<file path="src/rtl/clk_div_ctrl.sv">
// Programmable 50%-duty clock divider with a valid/ready configuration port.
// Half-period changes while running are staged and applied only at period boundaries.
module clk_div_ctrl #(
  parameter int CNT_W = 8
) (
  input  logic             clk,
  input  logic             rst,
  input  logic             en,
  input  logic             cfg_valid,
  input  logic [CNT_W-1:0] cfg_half,
  output logic             cfg_ready,
  output logic             clk_out,
  output logic             tick,
  output logic             busy,
  output logic             err
);

  typedef enum logic {IDLE, RUN} state_t;

  state_t           state, state_n;
  logic [CNT_W-1:0] active_h, active_h_n;
  logic [CNT_W-1:0] pending_h, pending_h_n;
  logic             pending_vld, pending_vld_n;
  logic             phase, phase_n;   // 0 = high half, 1 = low half
  logic [CNT_W-1:0] cnt, cnt_n;
  logic             clk_out_n, tick_n, err_n;
  logic             accept, last;

  assign cfg_ready = !pending_vld;
  assign busy      = (state == RUN);
  assign accept    = cfg_valid && cfg_ready;
  // active_h is never zero, so active_h-1 cannot wrap.
  assign last      = (cnt == active_h - CNT_W'(1));

  always_comb begin
    // NOTE: every signal gets a default first so no path leaves it unassigned (no latches).
    state_n       = state;
    active_h_n    = active_h;
    pending_h_n   = pending_h;
    pending_vld_n = pending_vld;
    phase_n       = phase;
    cnt_n         = cnt;
    tick_n        = 1'b0;
    err_n         = 1'b0;

    unique case (state)
      IDLE: begin
        cnt_n   = '0;
        phase_n = 1'b0;
        if (en) begin
          state_n = RUN;
          tick_n  = 1'b1;
        end
      end
      RUN: begin
        if (last) begin
          cnt_n   = '0;
          phase_n = !phase;
          if (phase) begin
            // Period boundary: commit staged value and sample en.
            if (pending_vld) begin
              active_h_n    = pending_h;
              pending_vld_n = 1'b0;
            end
            if (en) tick_n  = 1'b1;
            else    state_n = IDLE;
          end
        end else begin
          cnt_n = cnt + CNT_W'(1);
        end
      end
      default: state_n = IDLE;
    endcase

    // A boundary load and an accept never coincide: accept requires pending_vld = 0.
    if (accept) begin
      if (cfg_half == '0) begin
        err_n = 1'b1;
      end else if (state == IDLE) begin
        active_h_n = cfg_half;
      end else begin
        pending_h_n   = cfg_half;
        pending_vld_n = 1'b1;
      end
    end

    clk_out_n = (state_n == RUN) && !phase_n;
  end

  // NOTE: sequential state uses non-blocking assignments so all flops update together.
  always_ff @(posedge clk) begin
    if (rst) begin
      state       <= IDLE;
      active_h    <= CNT_W'(2);
      pending_h   <= '0;
      pending_vld <= 1'b0;
      phase       <= 1'b0;
      cnt         <= '0;
      clk_out     <= 1'b0;
      tick        <= 1'b0;
      err         <= 1'b0;
    end else begin
      state       <= state_n;
      active_h    <= active_h_n;
      pending_h   <= pending_h_n;
      pending_vld <= pending_vld_n;
      phase       <= phase_n;
      cnt         <= cnt_n;
      clk_out     <= clk_out_n;
      tick        <= tick_n;
      err         <= err_n;
    end
  end

endmodule
</file>
<file path="config.mk">
export PLATFORM = asap7
export DESIGN_NAME = clk_div_ctrl
export DESIGN_NICKNAME = d
export VERILOG_FILES = /design/src/rtl/clk_div_ctrl.sv
export SDC_FILE = /design/constraint.sdc
export NUM_CORES = 1
export LEC_CHECK = 0
export BUFFER_PORTS_ARGS = -buffer_cell BUFx2_ASAP7_75t_R
export CAP_MARGIN = 20
export CORE_MARGIN = 1.2
export CORE_UTILIZATION = 45
export CORNER = BC
export DETAILED_ROUTE_END_ITERATION = 8
export GPL_ROUTABILITY_DRIVEN = 0
export MAX_ROUTING_LAYER = M5
export PLACE_DENSITY = 0.68
export SYNTH_ARGS = -nofsm -noshare
export SYNTH_HDL_FRONTEND = slang
export SYNTH_SLANG_ARGS = --single-unit
</file>
<file path="constraint.sdc">
# times in ps, capacitances in fF
create_clock -name clk -period 215 [get_ports clk]
set_input_delay 32.25 -clock clk [delete_from_list [all_inputs] [get_ports clk]]
set_output_delay 32.25 -clock clk [all_outputs]
set_load 10 [all_outputs]
</file>
=== Word-level counts from Yosys, hierarchy flattened ===
Index checks and enable logic that the tools add are counted.

* Flip-flop bits (word level): 30
* Input port bits: 12

* Add/subtract/negate cells: 2
* Eq/ne operators: 1
* Mux-type cells: 25
* Bitwise gates (word level): 3
* Reductions and logical operators: 8

{| class="wikitable"
|+ Operator list
! kind !! number
|-
| two-way mux 8 bit || 8
|-
| one-hot mux 8 bit (2 select lines) || 1
|-
| two-way mux 1 bit || 13
|-
| adder 8 x 1 -> 8 bit (second input constant) || 1
|-
| == test 8 bit || 1
|-
| zero test 8 bit || 1
|-
| subtractor 8 x 1 -> 8 bit (second input constant) || 1
|-
| one-hot mux 1 bit (2 select lines) || 3
|-
| zero test 1 bit || 3
|-
| inverter 1 bit || 3
|-
| AND reduction 3 bit || 1
|-
| logical AND 1 bit || 2
|-
| OR reduction 2 bit || 1
|}

=== Depth between registers and ports, before layout ===
Gate-level depths: netlist of the first run.

* Word-level depth: 7
* Mapped depth: 8
* Gate-level depth less buffers: 6

=== Worst setup path after synthesis of the first run ===
Ideal clock, no wire load.

* Path type: register -> register
* Start point: reg active_h[1]
* End point: reg active_h[0]
* Setup time: 8.8 ps
* Data arrival time: 225.0 ps
* Path slack: -18.9 ps
* Cell stages (with the launch flop): 9
* Path buffers: 2
* Period minus slack after synthesis: 233.9 ps
* Path through: DFFHQNx1 AND3x2 XNOR2x2 OR4x1 OR5x1 BUFx6f BUFx12f AND4x1 OR3x2

* Longest elaborated chain between the ends: 7

{| class="wikitable"
|+ Ends and longest elaborated chain
! element !! RTL line !! text
|-
| from (decl) || 21 || <nowiki>logic [CNT_W-1:0] active_h, active_h_n;</nowiki>
|-
| from (signal assigned) || 104 || <nowiki>active_h <= active_h_n;</nowiki>
|-
| subtractor 8 x 1 -> 8 bit * || 33 || <nowiki>assign last = (cnt == active_h - CNT_W'(1));</nowiki>
|-
| == test 8 bit * || 33 ||
|-
| two-way mux 8 bit * || 56 || <nowiki>if (last) begin</nowiki>
|-
| two-way mux 8 bit * || 46 || <nowiki>unique case (state)</nowiki>
|-
| two-way mux 8 bit || 79 || <nowiki>end else if (state == IDLE) begin</nowiki>
|-
| two-way mux 8 bit || 77 || <nowiki>if (cfg_half == '0) begin</nowiki>
|-
| two-way mux 8 bit * || 76 || <nowiki>if (accept) begin</nowiki>
|}

Mark *: on every way between the ends. The rest lies on a longest branch, timed or not.
A chain may end at the register's enable or synchronous reset.

=== Final worst setup path of the first run ===
* Start point: reg active_h[2]
* End point: reg active_h[0]

The elaborated chain is that of the path after synthesis.

==> results of run 1 <==
[metal layers]
layer  GRT usage  vias to the layer above  routed length [µm]  part of all wire
M5       0.02266                        0                  14             0.034
M3        0.1227                       58                 210              0.51
M4       0.02222                       15                  21             0.051
M7             -                        -                   0                 0
M1             -                      707                   -                 -
M6             -                        0                   0                 0
M2        0.1205                      893                 163              0.40
[synthesized netlist by cell type, drive strengths merged]
| master | count |
|---|---|
| OR5 | 2 |
| AND2 | 4 |
| OR3 | 21 |
| NOR2 | 9 |
| OR4 | 6 |
| AND4 | 11 |
| AO21 | 1 |
| NAND2 | 15 |
| OAI21 | 1 |
| OA211 | 11 |
| XNOR2 | 8 |
| AND3 | 23 |
| BUF | 8 |
| DFFHQN | 30 |
| AOI21 | 3 |
| XOR2 | 3 |
| OR2 | 3 |
| INV | 18 |
| NOR3 | 3 |
| OA21 | 2 |
[cells by family after synthesis]
group                  Yosys count
AO/OA/AOI/OAI                   18
buffers and inverters           26
AND/OR/NAND/NOR                 97
XOR/XNOR                        11
flip-flops                      30
[metrics by stage]
stage	util	cells	TNS, ps	setup slack [ps]
CTS	0.5629	272	-41.20	-5.831
global placement	0.5446	261	-40.46	-5.658
detailed placement	0.5446	261	-74.64	-10.14
finish	0.5656	273	-39.82	-5.072
floorplan	-	182	-38.94	-8.834
global route	0.5656	273	-83.02	-9.409
[critical path: stages, from the launching register on]
cell and delay, ps:
DFFHQNx2 52, XNOR2x1 20, OA211x2 27, OR4x1 30
OR5x1 38, BUFx6f 19, AND4x1 12, OR3x2 22
[sequential cells by signal, summed over array words and instances (netlist names)]
| signal | flops |
|---|---|
| tick | 1 |
| busy | 1 |
| active_h | 8 |
| pending_vld | 1 |
| cnt | 8 |
| pending_h | 8 |
| clk_out | 1 |
| err | 1 |
| phase | 1 |
[area by class of cell]
type                       instances  area [µm²]  area share
clock buffer                       6      0.4811     0.01700
clock inverter                     2      0.1458    0.005152
inverter                          18      0.7873     0.02782
multi-input combinational        126       13.21      0.4668
sequential                        30       8.806      0.3112
tap                               52       1.516     0.05358
timing repair buffer              39       3.353      0.1185
[how the worst max path moves through the flow]
| stage | from | end | slack, ps | cells past startpoint |
|---|---|---|---|---|
| 3_3_place_gp | active_h[2] | active_h[6] | -6 | 7 |
| 4_1_cts | active_h[1] | active_h[7] | -6 | 7 |
| 2_1_floorplan | active_h[0] | active_h[0] | -9 | 8 |
| 3_5_place_dp | active_h[2] | active_h[7] | -10 | 7 |
| 6_report | active_h[2] | active_h[0] | -5 | 7 |
| 5_1_grt | active_h[2] | active_h[1] | -9 | 7 |
[power by group]
group	total, mW	switching, mW	internal (mW)
registers	0.234	0.00998	0.224
clock network	0.126	0.0791	0.0474
logic	0.104	0.0507	0.0537
[timing repair]
action | in CTS | in global routing
pin swaps | 9 | 19
endpoints found under the setup margin | 10 | 13
setup buffers | 2 | 1
resized for setup | 2 | 2
gates cloned | 1 | 0
==> flow_summary.yaml, run 1 <==
global_routing:
  grt_pass1_vias: 1646
  grt_pass1_wl_um: 704
  overflow: 0
  grt_usage: 0.07734
  grt_max_degree: 25
route:
  avgViaCountPerCell: 6.128
  ant_nets: 0
  drtIter0Drc: 66
  wl_per_cell_um: 1.505
  drc: 0
  wirelength_um: 411
  dr.pass1.iters: 3
  dr_total_vias: 1673
placed_design:
  port_buffers: 16
  hpwl_um: 313.1
  place_area_um2: 27.25
logic_synthesis:
  avgSynthCellArea_um2: 0.1288
  synthSimpleGateAreaFrac: 0.3924
  yosysWarnings: 1
  synth_compound_area_frac: 0.08706
  syn_area_um2: 23.45
  syn_inst: 182
  synth_area_leaders: "DFFHQNx1 37%, AND3x1 8.2%, OR3x1 7.1%"
  synth_comb_area_leader: "simple AND/OR/NAND/NOR gates"
  yosysTopAreaCell: "DFFHQNx1"
  synth_fa_ha_area_frac: 0
  synthDistinctLibCells: 31
  synth_top_area_share: 0.3731
  synth.net_count: 194
  ys_ff_latch: 30
  yosys.area_share.xor_xnor: 0.07649
  yosysSeqAreaShare: 0.3731
power_and_ir_drop:
  vdd_drop_max_mv: 2.849
  powerDensity_mw_per_mm2: 16410
  p_leak_nw: 19.43
  power_mw: 0.4645
sta:
  relSlewSlack: 0.8150
  fin_ws_ps: -5.072
  min_period_ps: 220.1
  slew_viol_final: 0
  rsz0062_at_grt: "true"
  tightest_slew_ps: 59.20
  timing.fmax_mhz: 4544
  holdWs_ps: 4.817
  finClkSkew_ps: 3.711
  setup_viol: 10
  post-route-period-util: 1.024
  hold_viol_final: 0
worst_setup_path:
  required_ps: 253
  cp-end-kind: "register"
  crit_path_start_kind: "register"
  worstPathMaxFanout: 8
  path_class: "register to register"
  arrival_ps: 258
  r2r_start: "active_h[2]"
  worstReg2RegEnd: "active_h[0]"
  regToRegSetupSlack_ps: -5
  r2r_cells: 7
floorplanning:
  placementRows: 26
  die-width_um: 9.617
  die-area_um2: 92.49
  fp.dieH_um: 9.617
  core-area_um2: 50.04
  start_util: 0.4685
  ios: 17
cts:
  clk_pin_slew_ps: 24
  cts_sinks: 30
  htreeDepth: 2
  clk_latency_ps: 38
  holdBufCountCts: 0
  numCtsBuffers: 5
  cts_max_path_buffers: 2
  cts_tree: "built"
  cts-root-buf: "BUFx2"
finish:
  layout.nets: 232
  diodes: 0
  area_delta_synth_final_pct: 20.71
  final_common_cell: "DFFHQNx1"
  n_fill_cell: 249
  final_cell_mix: "26 x DFFHQNx1, 21 x AND3x1, 21 x BUFx2, 20 x BUFx3, 19 x OR3x1"
  layout-drive-gt1-share: 0.3937
  stdcell_area_um2: 28.30
worst_hold_path:
  hold_start: "cfg_valid"
  hold_path_depth: 2
  min_to: "err"
  worst_hold_path_type: "primary input to register"
status:
  violations: "negative setup slack"
  status: "finished, violations left"
flow_run:
  max-cap-violations: 0
Note: power is estimated with default switching activity, not from simulation.
==> inputs of run 2 (changes only) <==
==> config.mk (replaced) <==
export PLATFORM = asap7
export DESIGN_NAME = clk_div_ctrl
export DESIGN_NICKNAME = d
export VERILOG_FILES = /design/src/rtl/clk_div_ctrl.sv
export SDC_FILE = /design/constraint.sdc
export NUM_CORES = 1
export LEC_CHECK = 0
export CAP_MARGIN = 20
export CORE_MARGIN = 1.2
export CORE_UTILIZATION = 45
export CORNER = BC
export DETAILED_ROUTE_END_ITERATION = 8
export DONT_BUFFER_PORTS = 1
export GPL_ROUTABILITY_DRIVEN = 0
export HOLD_SLACK_MARGIN = 5.0
export MAX_ROUTING_LAYER = M5
export SYNTH_ARGS = -nofsm -noshare
export SYNTH_HDL_FRONTEND = slang
export SYNTH_SLANG_ARGS = --single-unit
==> flow_summary.yaml, run 2 (synthesis results as in run 1) <==
worst_setup_path:
  worstPathMaxFanout: 8
  arrival_ps: 258
  path_class: "register to register"
  crit_path_start: "active_h[0]"
  required_ps: 250
  critPathMaxStageDelay_ps: 53
  crit_chain: "OR2x6 -> OA211x2 -> OR4x1 -> OR5x1 -> BUFx6f -> AND4x1 -> OR3x1"
  worstReg2RegEnd: "active_h[6]"
  regToRegSetupSlack_ps: -7
  path_buf_inv: 1
  path_depth: 7
  worstSetupEndpoint: "active_h[6]"
  r2r_cells: 7
  crit_path_start_kind: "register"
  cp_top_family: "simple AND/OR/NAND/NOR gates"
  cp-end-kind: "register"
  r2r_start: "active_h[0]"
  cp_slowest_cell: "DFFHQNx2"
cts:
  clk_pin_slew_ps: 22
  numCtsBuffers: 5
  cts_setup_buffers: 0
  cts-root-buf: "BUFx2"
  htreeDepth: 2
  cts_tree: "built"
  clk_latency_ps: 38
  cts_sinks: 30
  cts_max_path_buffers: 2
power_and_ir_drop:
  vdd_drop_max_mv: 2.805
  powerDensity_mw_per_mm2: 17230
  p_leak_nw: 19.71
finish:
  n_fill_cell: 269
  final_common_cell: "DFFHQNx1"
  area_delta_synth_final_pct: 20.71
  stdcell_area_um2: 28.30
  postLayoutCoreUtil: 0.5656
  layout.nets: 227
  layout-drive-gt1-share: 0.3843
  regArea_um2: 8.806
  top_regs: "active_h: 8 flops, cnt: 8 flops, pending_h: 8 flops"
  diodes: 0
  multiInputGateArea_um2: 13.50
  final_cell_mix: "26 x DFFHQNx1, 20 x AND3x1, 19 x OR3x1, 19 x BUFx2, 19 x BUFx3"
flow_run:
  max-cap-violations: 0
global_routing:
  grt_pass1_vias: 1633
  grt_pass1_wl_um: 706
  overflow: 0
  grt_max_degree: 25
  grt_usage: 0.07908
placed_design:
  place_area_um2: 26.11
  port_buffers: 0
  hpwl_um: 304.7
  dp_slack_ps: -12.75
sta:
  holdWs_ps: 9.700
  setup_viol: 9
  slew_viol_final: 0
  post-route-period-util: 1.035
  rsz0062_at_grt: "true"
  hold_viol_final: 0
  timing.fmax_mhz: 4496
  min_period_ps: 222.4
  finClkSkew_ps: 3.793
  tightest_slew_ps: 78.89
  fin_ws_ps: -7.420
  relSlewSlack: 0.7535
floorplanning:
  die-width_um: 9.617
  placementRows: 26
  fp.dieH_um: 9.617
  ios: 17
  start_util: 0.4685
  die-area_um2: 92.49
  core-area_um2: 50.04
route:
  drc: 0
  wl_per_cell_um: 1.534
  wirelength_um: 411
  dr_total_vias: 1652
  avgViaCountPerCell: 6.164
  drtIter0Drc: 53
  dr.pass1.iters: 4
  ant_nets: 0
status:
  status: "finished, violations left"
  violations: "negative setup slack"
worst_hold_path:
  worst_hold_path_type: "primary input to register"
## run 2: cell count changes in the layout (fill, tap and decap cells not counted), sizes merged
cell	change
INV	-2
BUF	-3
## run 2: through the flow
step	instances	setup TNS [ps]	total power [mW]
after CTS	268	-47.75	0.4869
after global placement	246	-70.79	0.3327
after detailed placement	246	-99.02	0.3340
final	268	-43.69	0.4876
after global routing	268	-94.83	0.5012
after floorplan	182	-38.94	0.3198
## run 2: worst min-delay path by stage
stage / cells after the start / start / endpoint / slack [ps]
after detailed placement: 1 / rst / tick / 32
final: 3 / en / tick / 10
after global routing: 2 / en / busy / 7
after CTS: 2 / rst / phase / 7
after global placement: 1 / rst / tick / 32
after floorplan: 1 / cfg_valid / err / 32
## run 2: metal layers
metal	up-vias	wire [µm]	GRT usage
M2	880	167	0.1253
M5	0	16	0.02077
M3	58	200	0.1217
M6	0	0	-
M7	-	0	-
M4	16	26	0.02766
M1	698	-	-
## run 2: report_power, final
| part | internal [mW] | switching, mW | total [mW] | leakage [nW] |
|---|---|---|---|---|
| sequential | 0.224 | 0.00956 | 0.233 | 5.02 |
| clock | 0.0795 | 0.0747 | 0.154 | 0.576 |
| combinational | 0.0521 | 0.0481 | 0.100 | 14.1 |
| total | 0.355 | 0.132 | 0.488 | 19.7 |
## run 2: repair_timing
item	in CTS	in global routing
hold buffers	13	0
gates cloned	1	0
hold endpoints to repair	11	0
resized for setup	3	6
setup endpoints to repair	11	14
pin swaps	14	14
## run 2: worst reg2reg max path: cells and delay by family, from the launching register on
kind            cells  stage delay, ps
simple gates        5             125
buf+inv             1              19
flops               1              53
compound gates      1              25
## run 2: layout make-up
| cell class | count | share of cell area |
|---|---|---|
| clock buffer | 8 | 0.02782 |
| sequential | 30 | 0.3112 |
| inverter | 18 | 0.02782 |
| timing repair buffer | 34 | 0.1025 |
| tap | 52 | 0.05358 |
| multi-input combinational | 126 | 0.4771 |
==> inputs of run 3 (changes only) <==
--- a/config.mk
+++ b/config.mk
@@ -5,15 +5,17 @@
 export SDC_FILE = /design/constraint.sdc
 export NUM_CORES = 1
 export LEC_CHECK = 0
+export ABC_AREA = 1
 export CAP_MARGIN = 20
 export CORE_MARGIN = 1.2
-export CORE_UTILIZATION = 45
+export CORE_UTILIZATION = 57
 export CORNER = BC
 export DETAILED_ROUTE_END_ITERATION = 8
 export DONT_BUFFER_PORTS = 1
 export GPL_ROUTABILITY_DRIVEN = 0
 export HOLD_SLACK_MARGIN = 5.0
 export MAX_ROUTING_LAYER = M5
+export PLACE_DENSITY = 0.78
 export SYNTH_ARGS = -nofsm -noshare
 export SYNTH_HDL_FRONTEND = slang
 export SYNTH_SLANG_ARGS = --single-unit
==> flow_summary.yaml, run 3 <==
power_and_ir_drop:
  powerDensity_mw_per_mm2: 16750
  p_leak_nw: 21.34
  vdd_drop_max_mv: 3.734
worst_setup_path:
  path_class: "register to register"
  critPathMaxStageDelay_ps: 56
  crit_chain: "NAND3x2 -> NOR2x2 -> NAND2x1 -> OAI21x1 -> NAND2x2 -> NOR2x2 -> NAND2x2 -> BUFx6f -> NOR2x2 -> OAI21x1 -> NOR2x1"
  cp_top_family: "simple AND/OR/NAND/NOR gates"
  cp_slowest_cell: "DFFHQNx2"
  path_buf_inv: 1
  critPathMostFrequentCell: "NOR2x2"
  cp-end-kind: "register"
  required_ps: 251
  worstPathMaxFanout: 7
  crit_path_start_kind: "register"
  arrival_ps: 259
logic_synthesis:
  async_flop_share: 0
  yosysSeqAreaShare: 0.3011
  syn_area_um2: 29.06
  synth_area_leaders: "DFFHQNx1 30%, NOR2x1 15%, NAND2x1 9.6%"
  syn_inst: 236
  yosysTopAreaCell: "DFFHQNx1"
  synth.net_count: 248
  ys_ff_latch: 30
  avgSynthCellArea_um2: 0.1231
  synth_flop_cell: "DFFHQNx1"
  synthDistinctLibCells: 23
  synth_top_area_share: 0.3011
  yosysWarnings: 1
  synth.most_common_cell: "NOR2x1"
  synth.top_cells.by_count: "49 x NOR2x1, 32 x NAND2x1, 30 x DFFHQNx1"
cts:
  cts_max_path_buffers: 2
  clk_latency_ps: 37
  cts_sinks: 30
  cts-root-buf: "BUFx2"
  numCtsBuffers: 5
  cts_tree: "built"
  htreeDepth: 2
  clk_pin_slew_ps: 22
status:
  status: "finished, violations left"
  violations: "negative setup slack"
placed_design:
  port_buffers: 0
  place_area_um2: 32.00
  hpwl_um: 341.2
floorplanning:
  die-area_um2: 90.99
  start_util: 0.6086
  ios: 17
  fp.dieH_um: 9.539
  core-area_um2: 47.75
  placementRows: 25
  die-width_um: 9.539
finish:
  final_cell_mix: "48 x NOR2x1, 31 x NAND2x1, 27 x INVx1, 26 x DFFHQNx1, 19 x BUFx3"
  top_regs: "active_h: 8 flops, cnt: 8 flops, pending_h: 8 flops"
  diodes: 0
  stdcell_area_um2: 33.94
  final_common_cell: "NOR2x1"
  layout-drive-gt1-share: 0.2889
  layout.nets: 282
  area_delta_synth_final_pct: 16.81
global_routing:
  top_usage_layer: "M2"
  overflow: 0
  grt_use_m3: 0.1313
  grt_max_degree: 17
  grt_usage: 0.08379
  grt_pass1_wl_um: 744
  m2_usage: 0.1314
  grt_pass1_vias: 1822
  m4_usage: 0.02603
sta:
  post-route-period-util: 1.038
  timing.fmax_mhz: 4482
  holdWs_ps: 5.909
  rsz0062_at_grt: "true"
  min_period_ps: 223.1
  slew_viol_final: 0
  finClkSkew_ps: 2.893
  setup_viol: 15
  relSlewSlack: 0.7963
  fin_ws_ps: -8.105
  hold_viol_final: 0
  tightest_slew_ps: 65.20
route:
  drtIter0Drc: 11
  dr.pass1.iters: 4
  drc: 0
  wl_per_cell_um: 1.331
  avgViaCountPerCell: 5.766
  wirelength_um: 426
  ant_nets: 0
  dr_total_vias: 1845
flow_run:
  max-cap-violations: 0
worst_hold_path:
  worst_hold_path_type: "primary input to register"
==> run 3: worst paths after layout <==
check             slack, ps  cells after the start  endpoint        start
setup / recovery         -8                     11      tick  active_h[1]
hold / removal            6                      2       err    cfg_valid
setup reg to reg         -8                     11      tick  active_h[1]
hold reg to reg          50                      2    cnt[0]       cnt[0]
==> run 3: metal layers <==
metal,routed length [µm],part of all wire
M7,0,0
M6,0,0
M5,17,0.040
M4,26,0.061
M3,215,0.50
M2,166,0.39
==> run 3: what timing repair did <==
item | CTS | global route
endpoints found under the hold margin | 12 | 0
resized for setup | 5 | 1
setup buffers | 0 | 1
endpoints found under the setup margin | 21 | 21
gates cloned | 0 | 0
pin swaps | 14 | 15
hold buffers | 11 | 0
==> run 3: power by group <==
part           internal [mW]  switching [mW]
logic                 0.0668          0.0958
clock network         0.0938          0.0748
registers              0.225          0.0127
total                  0.385           0.183
==> run 3: layout make-up <==
class	instances	area, µm²
Fill cell	281	13.81
Inverter	32	1.473
Timing Repair Buffer	34	3.047
Tap cell	50	1.458
Sequential cell	30	8.806
Clock buffer	7	0.8311
Multi-Input combinational cell	167	18.33
==> run 3: logic make-up after synthesis <==
group / Yosys count / synth area share
buf+inv: 39 / 0.07225
simple gates: 116 / 0.4155
flops: 30 / 0.3011
xor+xnor: 9 / 0.05068
compound gates: 42 / 0.1606
==> run 3: stage by stage <==
stage	cells	util	worst slack, ps	power (mW)	setup TNS, ps
2_1_floorplan	236	-	-5.406	0.3808	-40.33
3_3_place_gp	301	0.6702	-11.54	0.4001	-148.6
3_5_place_dp	301	0.6702	-13.78	0.4015	-188.3
4_1_cts	319	0.7078	-7.566	0.5689	-69.42
5_1_grt	320	0.7108	-16.76	0.5843	-251.0
6_report	320	0.7108	-8.105	0.5687	-71.00
==> run 3: worst register-to-register path, stage delays in order, from the launching register on <==
cell and delay, ps:
DFFHQNx2 56, NAND3x2 29, NOR2x2 16, NAND2x1 13, OAI21x1 15, NAND2x2 16
NOR2x2 10, NAND2x2 15, BUFx6f 18, NOR2x2 7, OAI21x1 15, NOR2x1 11
